===== src/rtl/mem_port_arbiter_if.sv =====
// Request/response bundle between the pipeline ports, the arbiter and the backing memory.
// The master modport is the arbiter; the slave modport is the datapath plus memory side.
interface mem_port_arbiter_if;
    logic        inst_read;
    logic [31:0] inst_addr;
    logic        inst_resp;
    logic [31:0] inst_rdata;

    logic        data_read;
    logic        data_write;
    logic [3:0]  data_mbe;
    logic [31:0] data_addr;
    logic [31:0] data_wdata;
    logic        data_resp;
    logic [31:0] data_rdata;

    logic        mem_read;
    logic        mem_write;
    logic [3:0]  mem_mbe;
    logic [31:0] mem_addr;
    logic [31:0] mem_wdata;
    logic        mem_resp;
    logic [31:0] mem_rdata;

    modport master (
        input  inst_read, inst_addr,
        input  data_read, data_write, data_mbe, data_addr, data_wdata,
        input  mem_resp, mem_rdata,
        output inst_resp, inst_rdata,
        output data_resp, data_rdata,
        output mem_read, mem_write, mem_mbe, mem_addr, mem_wdata
    );

    modport slave (
        output inst_read, inst_addr,
        output data_read, data_write, data_mbe, data_addr, data_wdata,
        output mem_resp, mem_rdata,
        input  inst_resp, inst_rdata,
        input  data_resp, data_rdata,
        input  mem_read, mem_write, mem_mbe, mem_addr, mem_wdata
    );
endinterface


===== src/rtl/mem_port_arbiter.sv =====
// Round-robin arbiter sharing one backing memory port between instruction fetch and data access.
// A granted request is latched for the whole transaction; a watchdog aborts one that never completes.
module mem_port_arbiter #(
    parameter int unsigned TIMEOUT = 1023,
    parameter int unsigned CNT_W   = 10
) (
    input  logic               clk,
    input  logic               rst,
    mem_port_arbiter_if.master bus,
    output logic               timeout_err
);

    typedef enum logic [1:0] {IDLE, SERVE_I, SERVE_D} state_t;
    typedef enum logic {GRANT_I, GRANT_D} grant_t;

    localparam logic [CNT_W-1:0] WD_LAST = (TIMEOUT == 0) ? '0 : CNT_W'(TIMEOUT - 1);

    state_t            state_q, state_d;
    grant_t            last_grant_q, last_grant_d;
    logic [CNT_W-1:0]  wd_cnt_q, wd_cnt_d;
    logic              timeout_err_q, timeout_err_d;
    logic              mem_read_q, mem_read_d;
    logic              mem_write_q, mem_write_d;
    logic [3:0]        mem_mbe_q, mem_mbe_d;
    logic [31:0]       mem_addr_q, mem_addr_d;
    logic [31:0]       mem_wdata_q, mem_wdata_d;

    logic inst_req;
    logic data_req;
    logic serving;
    logic wd_expire;

    assign inst_req  = bus.inst_read;
    assign data_req  = bus.data_read | bus.data_write;
    assign serving   = (state_q == SERVE_I) || (state_q == SERVE_D);
    // A response landing in the expiry cycle wins over the watchdog.
    assign wd_expire = (TIMEOUT != 0) && serving && !bus.mem_resp && (wd_cnt_q == WD_LAST);

    always_ff @(posedge clk or posedge rst) begin
        if (rst) begin
            state_q       <= IDLE;
            last_grant_q  <= GRANT_D;
            wd_cnt_q      <= '0;
            timeout_err_q <= 1'b0;
            mem_read_q    <= 1'b0;
            mem_write_q   <= 1'b0;
            mem_mbe_q     <= '0;
            mem_addr_q    <= '0;
            mem_wdata_q   <= '0;
        end else begin
            state_q       <= state_d;
            last_grant_q  <= last_grant_d;
            wd_cnt_q      <= wd_cnt_d;
            timeout_err_q <= timeout_err_d;
            mem_read_q    <= mem_read_d;
            mem_write_q   <= mem_write_d;
            mem_mbe_q     <= mem_mbe_d;
            mem_addr_q    <= mem_addr_d;
            mem_wdata_q   <= mem_wdata_d;
        end
    end

    always_comb begin
        state_d       = state_q;
        last_grant_d  = last_grant_q;
        wd_cnt_d      = wd_cnt_q;
        timeout_err_d = timeout_err_q;
        mem_read_d    = mem_read_q;
        mem_write_d   = mem_write_q;
        mem_mbe_d     = mem_mbe_q;
        mem_addr_d    = mem_addr_q;
        mem_wdata_d   = mem_wdata_q;

        case (state_q)
            IDLE: begin
                // On a tie the side that did not win last time gets the port.
                if (inst_req && (!data_req || (last_grant_q == GRANT_D))) begin
                    state_d      = SERVE_I;
                    last_grant_d = GRANT_I;
                    wd_cnt_d     = '0;
                    mem_read_d   = 1'b1;
                    mem_write_d  = 1'b0;
                    mem_mbe_d    = 4'b1111;
                    mem_addr_d   = bus.inst_addr;
                    mem_wdata_d  = '0;
                end else if (data_req) begin
                    state_d      = SERVE_D;
                    last_grant_d = GRANT_D;
                    wd_cnt_d     = '0;
                    mem_read_d   = !bus.data_write;
                    mem_write_d  = bus.data_write;
                    mem_mbe_d    = bus.data_mbe;
                    mem_addr_d   = bus.data_addr;
                    mem_wdata_d  = bus.data_wdata;
                end
            end
            SERVE_I, SERVE_D: begin
                if (bus.mem_resp) begin
                    state_d     = IDLE;
                    mem_read_d  = 1'b0;
                    mem_write_d = 1'b0;
                end else if (wd_expire) begin
                    state_d       = IDLE;
                    mem_read_d    = 1'b0;
                    mem_write_d   = 1'b0;
                    timeout_err_d = 1'b1;
                end else if (wd_cnt_q != '1) begin
                    wd_cnt_d = wd_cnt_q + CNT_W'(1);
                end
            end
            default: begin
                state_d = IDLE;
            end
        endcase
    end

    assign bus.inst_resp  = (state_q == SERVE_I) && bus.mem_resp;
    assign bus.data_resp  = (state_q == SERVE_D) && bus.mem_resp;
    assign bus.inst_rdata = bus.inst_resp ? bus.mem_rdata : '0;
    assign bus.data_rdata = bus.data_resp ? bus.mem_rdata : '0;

    assign bus.mem_read   = mem_read_q;
    assign bus.mem_write  = mem_write_q;
    assign bus.mem_mbe    = mem_mbe_q;
    assign bus.mem_addr   = mem_addr_q;
    assign bus.mem_wdata  = mem_wdata_q;
    assign timeout_err    = timeout_err_q;

endmodule

===== src/flat_wrapper.sv =====
// flat-port wrapper written by rule: the top's interface ports become plain ports
module mem_port_arbiter_flat 
#(
    parameter int unsigned TIMEOUT = 1023,
    parameter int unsigned CNT_W   = 10
)
  (clk, rst, timeout_err, bus_inst_read, bus_inst_addr, bus_data_read, bus_data_write, bus_data_mbe, bus_data_addr, bus_data_wdata, bus_mem_resp, bus_mem_rdata, bus_inst_resp, bus_inst_rdata, bus_data_resp, bus_data_rdata, bus_mem_read, bus_mem_write, bus_mem_mbe, bus_mem_addr, bus_mem_wdata);
  mem_port_arbiter_if bus_i ();
  input  logic clk;
  input  logic rst;
  output logic timeout_err;
  input wire logic [$bits(bus_i.inst_read)-1:0] bus_inst_read;
  input wire logic [$bits(bus_i.inst_addr)-1:0] bus_inst_addr;
  input wire logic [$bits(bus_i.data_read)-1:0] bus_data_read;
  input wire logic [$bits(bus_i.data_write)-1:0] bus_data_write;
  input wire logic [$bits(bus_i.data_mbe)-1:0] bus_data_mbe;
  input wire logic [$bits(bus_i.data_addr)-1:0] bus_data_addr;
  input wire logic [$bits(bus_i.data_wdata)-1:0] bus_data_wdata;
  input wire logic [$bits(bus_i.mem_resp)-1:0] bus_mem_resp;
  input wire logic [$bits(bus_i.mem_rdata)-1:0] bus_mem_rdata;
  output wire logic [$bits(bus_i.inst_resp)-1:0] bus_inst_resp;
  output wire logic [$bits(bus_i.inst_rdata)-1:0] bus_inst_rdata;
  output wire logic [$bits(bus_i.data_resp)-1:0] bus_data_resp;
  output wire logic [$bits(bus_i.data_rdata)-1:0] bus_data_rdata;
  output wire logic [$bits(bus_i.mem_read)-1:0] bus_mem_read;
  output wire logic [$bits(bus_i.mem_write)-1:0] bus_mem_write;
  output wire logic [$bits(bus_i.mem_mbe)-1:0] bus_mem_mbe;
  output wire logic [$bits(bus_i.mem_addr)-1:0] bus_mem_addr;
  output wire logic [$bits(bus_i.mem_wdata)-1:0] bus_mem_wdata;
  assign bus_i.inst_read = bus_inst_read;
  assign bus_i.inst_addr = bus_inst_addr;
  assign bus_i.data_read = bus_data_read;
  assign bus_i.data_write = bus_data_write;
  assign bus_i.data_mbe = bus_data_mbe;
  assign bus_i.data_addr = bus_data_addr;
  assign bus_i.data_wdata = bus_data_wdata;
  assign bus_i.mem_resp = bus_mem_resp;
  assign bus_i.mem_rdata = bus_mem_rdata;
  assign bus_inst_resp = bus_i.inst_resp;
  assign bus_inst_rdata = bus_i.inst_rdata;
  assign bus_data_resp = bus_i.data_resp;
  assign bus_data_rdata = bus_i.data_rdata;
  assign bus_mem_read = bus_i.mem_read;
  assign bus_mem_write = bus_i.mem_write;
  assign bus_mem_mbe = bus_i.mem_mbe;
  assign bus_mem_addr = bus_i.mem_addr;
  assign bus_mem_wdata = bus_i.mem_wdata;
  mem_port_arbiter #(.TIMEOUT(TIMEOUT), .CNT_W(CNT_W)) u_core (.clk(clk), .rst(rst), .bus(bus_i), .timeout_err(timeout_err));
endmodule

===== config.mk =====
export PLATFORM = asap7
export DESIGN_NAME = mem_port_arbiter_flat
export DESIGN_NICKNAME = d
export VERILOG_FILES = /design/src/rtl/mem_port_arbiter_if.sv /design/src/rtl/mem_port_arbiter.sv /design/src/flat_wrapper.sv
export SDC_FILE = /design/constraint.sdc
export NUM_CORES = 1
export LEC_CHECK = 0
export ABC_AREA = 1
export BUFFER_PORTS_ARGS = -buffer_cell BUFx2_ASAP7_75t_R
export CAP_MARGIN = 5
export CORE_ASPECT_RATIO = 0.75
export CORE_MARGIN = 0.5
export CORE_UTILIZATION = 49
export CORNER = BC
export CTS_BUF_LIST = BUFx4_ASAP7_75t_R BUFx8_ASAP7_75t_R
export DETAILED_ROUTE_END_ITERATION = 12
export PLACE_DENSITY = 0.84
export RECOVER_POWER = 100
export SETUP_SLACK_MARGIN = 5.0
export SLEW_MARGIN = 20
export SYNTH_ARGS = -nofsm -noshare
export SYNTH_HDL_FRONTEND = slang
export SYNTH_SLANG_ARGS = --single-unit
export TNS_END_PERCENT = 10

===== constraint.sdc =====
# times in ps, capacitances in fF
create_clock -name clk -period 320 [get_ports clk]
set_clock_uncertainty 20 [all_clocks]
set_input_delay 64 -clock clk [delete_from_list [all_inputs] [get_ports clk]]
set_output_delay 64 -clock clk [all_outputs]
set_load 0.5 [all_outputs]

==> out/metrics.cfg, run 1 <==
[clock_network]
cts.reportedPaths.clkPinSlew_ps=20
ctsHoldBuffers=0
insertion_delay_ps=48
cts_buffers=9
cts_tree=built
ctsResizeCount=0
cts_setup_buffers=0
htree_levels=3
cts_max_path_buffers=2
clock_sinks=84
cts_root_buffer=BUFx4

[setup_path]
cp-end-kind=output port
cpPeakStageDelay_ps=56
cp_num_buf_inv=3
worstPathMaxFanout=22
cp-start-kind=flip-flop
path_cells=INVx1 > AND3x1 > BUFx6f > AND2x2 > BUFx2
path_class=flip-flop to output port
cp.arrival_ps=221
crit_family=simple AND/OR/NAND/NOR gates
crit_required_ps=236
crit_slowest_cell=DFFASRHQNx1

[floorplanning]
core_um2=142
die_x_um=14.9
die_y_um=11.4
rows=38
dieArea_um2=170
pin_count=275
initial_core_util_pct=50.1

[global_route]
grt_pass1_vias=5878
m2_usage_pct=27.4
track_usage_pct=12.0
gr-usage-m3_pct=22.3
grt-ovfl-total=0
grt_first_pass_wirelength_mm=2.70
grt_max_degree=46
busiest_layer=M2
gr-usage-m4_pct=5.36

[final_layout]
multi_input_area_um2=31.9
drive_gt1_share_pct=44.0
fillCellCount=722
area_delta_synth_final_pct=36.1
seq_area_um2=31.8
antennaDiodeCount=0
fin_cells=937
nets=995

[power_and_ir_drop]
p_seq_share_pct=35.1
total_power_mw=2.09
netSwitchingFraction_pct=41.2
combPwrFrac_pct=53.9
power.internal_mw=1.23
power_density_nw_per_um2=21600
clkPwrFrac_pct=11.0
switching_power_mw=0.861
peakVddDrop_mv=6.61
p_leak_nw=44.6

[logic_synthesis]
synth-simple-area-share_pct=22.4
ys_ff_latch=84
synth_comb_area_leader=compound AO/OA/AOI/OAI gates
synthXorXnorAreaFrac_pct=0.226
synth_compound_area_share_pct=22.5
syn_area_um2=71.0
yosysSeqAreaShare_pct=44.8
synth.distinct_cells=25
synthAdderAreaFrac_pct=0
synth_cells=506
synth-warning-count=1
syn_area_per_cell_um2=0.140

[route]
wirelength_mm=1.65
num_vias=5862
route.detailed.drc=0
wl_per_cell_um=1.76
viasPerCell=6.26
ant_nets=0
drtPass1Iterations=3
drtIter0Drc=96

[timing]
drv_slew=0
min_period_ps=305
relSlewSlack_pct=6.05
worst_slack_ps=14.7
setup_viol=0
hold_viol=0
fin_tns_setup_ps=0
worst_slew_pin_slew_ps=301
rsz0062_at_grt=yes
finalCritPeriodShare_pct=95.4
fmax_mhz=3270

[placement]
dp_cells=922
port_buffers=274
gp_congestion=0.607
pre_cts_slack_ps=49.8
dpl.hpwl_mm=1.32

[run_status]
outcome=complete, no violations

[worst_hold_path]
hold_path_class=input pin to flip-flop

[job]
maxCapViolCount=0

==> registers in the layout (all words and copies together) (netlist names) <==
| name | count |
|---|---|
| u_core.timeout_err | 1 |
| u_core.bus.mem_mbe | 4 |
| u_core.wd_cnt_q | 10 |
| u_core.bus.mem_read | 1 |
| u_core.state_q | 2 |
| u_core.bus.mem_addr | 32 |
| u_core.last_grant_q | 1 |
| u_core.bus.mem_wdata | 32 |
| u_core.bus.mem_write | 1 |
==> Yosys cell counts <==
master       instances  area share (%)
BUFx3                9             1.1
AOI21x1              6            0.99
AND3x1               6            0.74
NOR2x2               3            0.62
INVx2                2            0.16
AOI22x1              4            0.82
OAI21x1             40             6.6
NOR3x2               1            0.41
OAI22x1             34             7.0
INVx3                1            0.10
INVx1               99             6.1
AO22x1              33             6.1
NOR2x1              50             6.2
NAND3x1             11             2.5
DFFASRHQNx1         84              45
NAND2x1             21             2.6
TIEHIx1              1           0.062
AND2x2              66             8.1
BUFx12f              2            0.74
NOR3x1               1            0.23
XNOR2x2              1            0.23
OA21x2               1            0.14
NAND2x2              5             1.0
AO21x1               7            0.86
BUFx2               18             1.8
==> cell type report <==
cell class / count / share of cell area (%)
clock buffer: 12 / 1.27
clock inverter: 3 / 0.302
inverter: 102 / 4.66
multi-input combinational: 290 / 33.0
sequential: 84 / 32.9
tap: 76 / 2.29
tie: 84 / 3.80
timing repair buffer: 286 / 21.8
==> layer usage <==
layer	vias up	routed length, µm
M1	2220	-
M2	3013	588
M3	501	740
M4	128	226
M5	0	93
M6	0	0
M7	-	0
==> through the flow <==
stage               instance area [µm²]  utilization, %  hold slack [ps]
floorplan                          74.7               -             16.2
global placement                   95.6            67.4             17.8
detailed placement                 95.6            67.4             17.3
CTS                                97.1            68.5             3.53
global route                       96.7            68.2             1.32
finish                             96.7            68.2             4.33
==> final timing paths <==
kind / end / cells after the start / from / slack (ps)
setup / recovery: bus_inst_rdata[12] / 5 / u_core.state_q[0]$_DFFE_PP0P_ / 15
hold / removal: u_core.bus.mem_wdata[9]$_DFFE_PP0P_ / 2 / bus_data_wdata[9] / 4
setup reg to reg: u_core.bus.mem_addr[16]$_DFFE_PP0P_ / 6 / u_core.state_q[0]$_DFFE_PP0P_ / 17
hold reg to reg: u_core.bus.mem_read$_DFFE_PP0P_ / 1 / u_core.bus.mem_read$_DFFE_PP0P_ / 18
max in group asynchronous: u_core.bus.mem_wdata[4]$_DFFE_PP0P_ / 3 / rst / 88
min in group asynchronous: u_core.bus.mem_addr[19]$_DFFE_PP0P_ / 2 / rst / 66
==> worst reg2reg max path: cells and delay by family (launching register included) <==
family / cells / stage delay [ps]
flops: 1 / 56
simple gates: 2 / 75
compound gates: 2 / 50
buf+inv: 2 / 86
==> kinds of logic after synthesis <==
logic type | after synthesis
AND/OR/NAND/NOR | 164
AO/OA/AOI/OAI | 125
XOR/XNOR | 1
buffers and inverters | 131
other | 1
flip-flops | 84
==> power groups by stage <==
stage                     Combinational (mW)  Sequential [mW]  Clock (mW)
final                                   1.13            0.733       0.231
after global routing                    1.18            0.742       0.246
after CTS                               1.13            0.732       0.234
after detailed placement                1.13            0.741           0
after global placement                  1.11            0.739           0
after floorplan                        0.829            0.730           0
==> cell usage in the layout (no fill, tap or decap), types with 2 or more instances in the layout <==
cell	n
TIEHIx1	84
BUFx2	281
AO21x1	7
BUFx4	12
NAND2x2	3
INVx1	100
BUFx6f	2
OAI22x1	34
DFFASRHQNx1	84
NAND3x1	11
NOR2x1	50
AND3x1	5
AOI22x1	4
OAI21x1	40
INVx5	2
AO22x1	33
NOR2x2	3
AND2x2	66
NAND2x1	23
AOI21x1	6
BUFx3	3
No activity file was read; power rests on OpenSTA's default activity.
==> run 2: changes to the inputs <==
Settings changed: CORE_UTILIZATION 49 to 30, PLACE_DENSITY 0.84 to 0.57.
==> out/metrics.cfg, run 2 (synthesis gave the netlist of run 1 again) <==
[global_route]
grt_first_pass_wirelength_mm=2.67  ; was 2.70 mm
gr-usage-m3_pct=12.9  ; was 22.3%
gr-usage-m4_pct=4.37  ; was 5.36%
m2_usage_pct=19.0  ; was 27.4%
track_usage_pct=7.74  ; was 12.0%
grt-ovfl-total=0  ; unchanged
busiest_layer=M2  ; unchanged
grt_max_degree=42  ; was 46
grt_pass1_vias=5520  ; was 5,878

[worst_hold_path]
hold_path_class=input pin to flip-flop  ; unchanged

[job]
maxCapViolCount=0  ; unchanged

[floorplanning]
core_um2=234  ; was 142 µm²
initial_core_util_pct=30.3  ; was 50.1%
rows=49  ; was 38
dieArea_um2=269  ; was 170 µm²
die_x_um=18.8  ; was 14.9 µm
die_y_um=14.3  ; was 11.4 µm
pin_count=275  ; unchanged

[clock_network]
clock_sinks=84  ; unchanged
ctsResizeCount=0  ; unchanged
cts.reportedPaths.clkPinSlew_ps=20  ; about the same
cts_max_path_buffers=2  ; unchanged
cts_root_buffer=BUFx4  ; unchanged
cts_buffers=9  ; unchanged
insertion_delay_ps=48  ; about the same
cts_setup_buffers=0  ; unchanged
cts_tree=built  ; unchanged
htree_levels=3  ; unchanged

[setup_path]
crit_slowest_cell=DFFASRHQNx1  ; unchanged
cp_num_buf_inv=3  ; unchanged
crit_required_ps=236  ; about the same
path_cells=INVx1 > AND3x1 > BUFx3 > AND2x2 > BUFx2  ; was INVx1 > AND3x1 > BUFx6f > AND2x2 > BUFx2
path_class=flip-flop to output port  ; unchanged
cpPeakStageDelay_ps=56  ; about the same
cp.arrival_ps=210  ; was 221 ps
crit_family=buffers and inverters  ; was simple AND/OR/NAND/NOR gates
worstPathMaxFanout=33  ; was 22
cp-end-kind=output port  ; unchanged
cp-start-kind=flip-flop  ; unchanged

[route]
wl_per_cell_um=1.77  ; was 1.76 µm
route.detailed.drc=0  ; unchanged
num_vias=5803  ; was 5,862
drtPass1Iterations=3  ; unchanged
wirelength_mm=1.72  ; was 1.65 mm
drtIter0Drc=88  ; was 96
ant_nets=0  ; unchanged
viasPerCell=5.96  ; was 6.26

[timing]
drv_slew=0  ; unchanged
hold_viol=0  ; unchanged
relSlewSlack_pct=28.3  ; was 6.05%
setup_viol=0  ; unchanged
fmax_mhz=3410  ; was 3270 MHz
rsz0062_at_grt=no  ; was yes
fin_tns_setup_ps=0  ; unchanged
finalCritPeriodShare_pct=91.7  ; was 95.4%
worst_slew_pin_slew_ps=229  ; was 301 ps
min_period_ps=294  ; was 305 ps

[placement]
port_buffers=274  ; unchanged
dpl_cell_area_um2=96.3  ; was 95.6 µm²
gp_congestion=0.569  ; was 0.607
dpl.hpwl_mm=1.33  ; was 1.32 mm

[final_layout]
final_area_um2=98.6  ; was 96.7 µm²
nets=1009  ; was 995
drive_gt1_share_pct=44.9  ; was 44.0%
area_delta_synth_final_pct=38.9  ; was 36.1%
layout_commonest_cell=BUFx2  ; unchanged
final_cell_mix=BUFx2 (293), INVx1 (101), DFFASRHQNx1 (84), TIEHIx1 (84), AND2x2 (66)  ; was BUFx2 (281), INVx1 (100), DFFASRHQNx1 (84), TIEHIx1 (84), AND2x2 (66)
fillCellCount=1223  ; was 722
antennaDiodeCount=0  ; unchanged

[power_and_ir_drop]
p_leak_nw=45.3  ; was 44.6 nW
peakVddDrop_mv=5.43  ; was 6.61 mV
power_density_nw_per_um2=21500  ; was 21,600 nW/µm²

[run_status]
outcome=complete, no violations  ; unchanged

[run 2: cell count changes in the layout (fill, tap and decap cells not counted), sizes merged]
cell / previous run / this run
INV: 105 / 107
BUF: 298 / 310
CKINVDC: 0 / 1
[run 2: cell type report]
cell class	instances	area (µm²)	area share [%]
multi-input cells	290	31.9	32.4
flip-flops and latches	84	31.8	32.3
repair buffers	300	22.0	22.3
inverters	102	4.49	4.55
tie cells	84	3.67	3.73
well taps	98	2.86	2.90
clock buffers	10	1.02	1.03
clock inverters	6	0.773	0.783
[run 2: tightest hold or removal path: cells and delay by family]
| family | cells | cell delay (ps) |
|---|---|---|
| AOI/OAI and AO/OA | 1 | 6 |
| buffers and inverters | 2 | 16 |
[run 2: per-layer routing]
metal / wire length (µm) / share of wire [%]
M7: 0 / 0
M2: 696 / 40
M5: 72 / 4.2
M4: 260 / 15
M3: 692 / 40
M6: 0 / 0
[run 2: report_power, final]
part	total, mW	switching (mW)	internal, mW
Sequential	0.729	0.106	0.623
Clock	0.241	0.153	0.0884
Combinational	1.15	0.618	0.537
[run 2: worst paths after layout]
kind	from	cells after the start	slack, ps	to
worst max-delay path	u_core.state_q[1]$_DFFE_PP0P_	5	26	bus_data_rdata[7]
worst min register to register	u_core.bus.mem_read$_DFFE_PP0P_	1	18	u_core.bus.mem_read$_DFFE_PP0P_
worst max register to register	u_core.state_q[0]$_DFFE_PP0P_	6	31	u_core.bus.mem_addr[16]$_DFFE_PP0P_
min in group asynchronous	rst	2	46	u_core.bus.mem_wdata[3]$_DFFE_PP0P_
max in group asynchronous	rst	3	117	u_core.bus.mem_addr[4]$_DFFE_PP0P_
worst min-delay path	bus_data_mbe[2]	3	4	u_core.bus.mem_mbe[2]$_DFFE_PP0P_
[run 2: repair_timing]
item	in CTS	in global routing
hold buffers	0	13
endpoints found under the setup margin	0	0
hold endpoints to repair	0	13
[run 2: metrics by stage]
| step | hold slack (ps) | worst slack [ps] | cells | utilization, % | total power [mW] |
|---|---|---|---|---|---|
| 2_1_floorplan | 16.2 | 15.6 | 589 | - | 1.56 |
| 3_3_place_gp | 18.4 | 56.8 | 945 | 41.1 | 1.88 |
| 3_5_place_dp | 18.9 | 55.6 | 945 | 41.1 | 1.88 |
| 4_1_cts | 1.09 | 27.0 | 961 | 41.8 | 2.12 |
| 5_1_grt | 0.184 | 15.1 | 974 | 42.1 | 2.22 |
| 6_report | 3.69 | 26.5 | 974 | 42.1 | 2.12 |
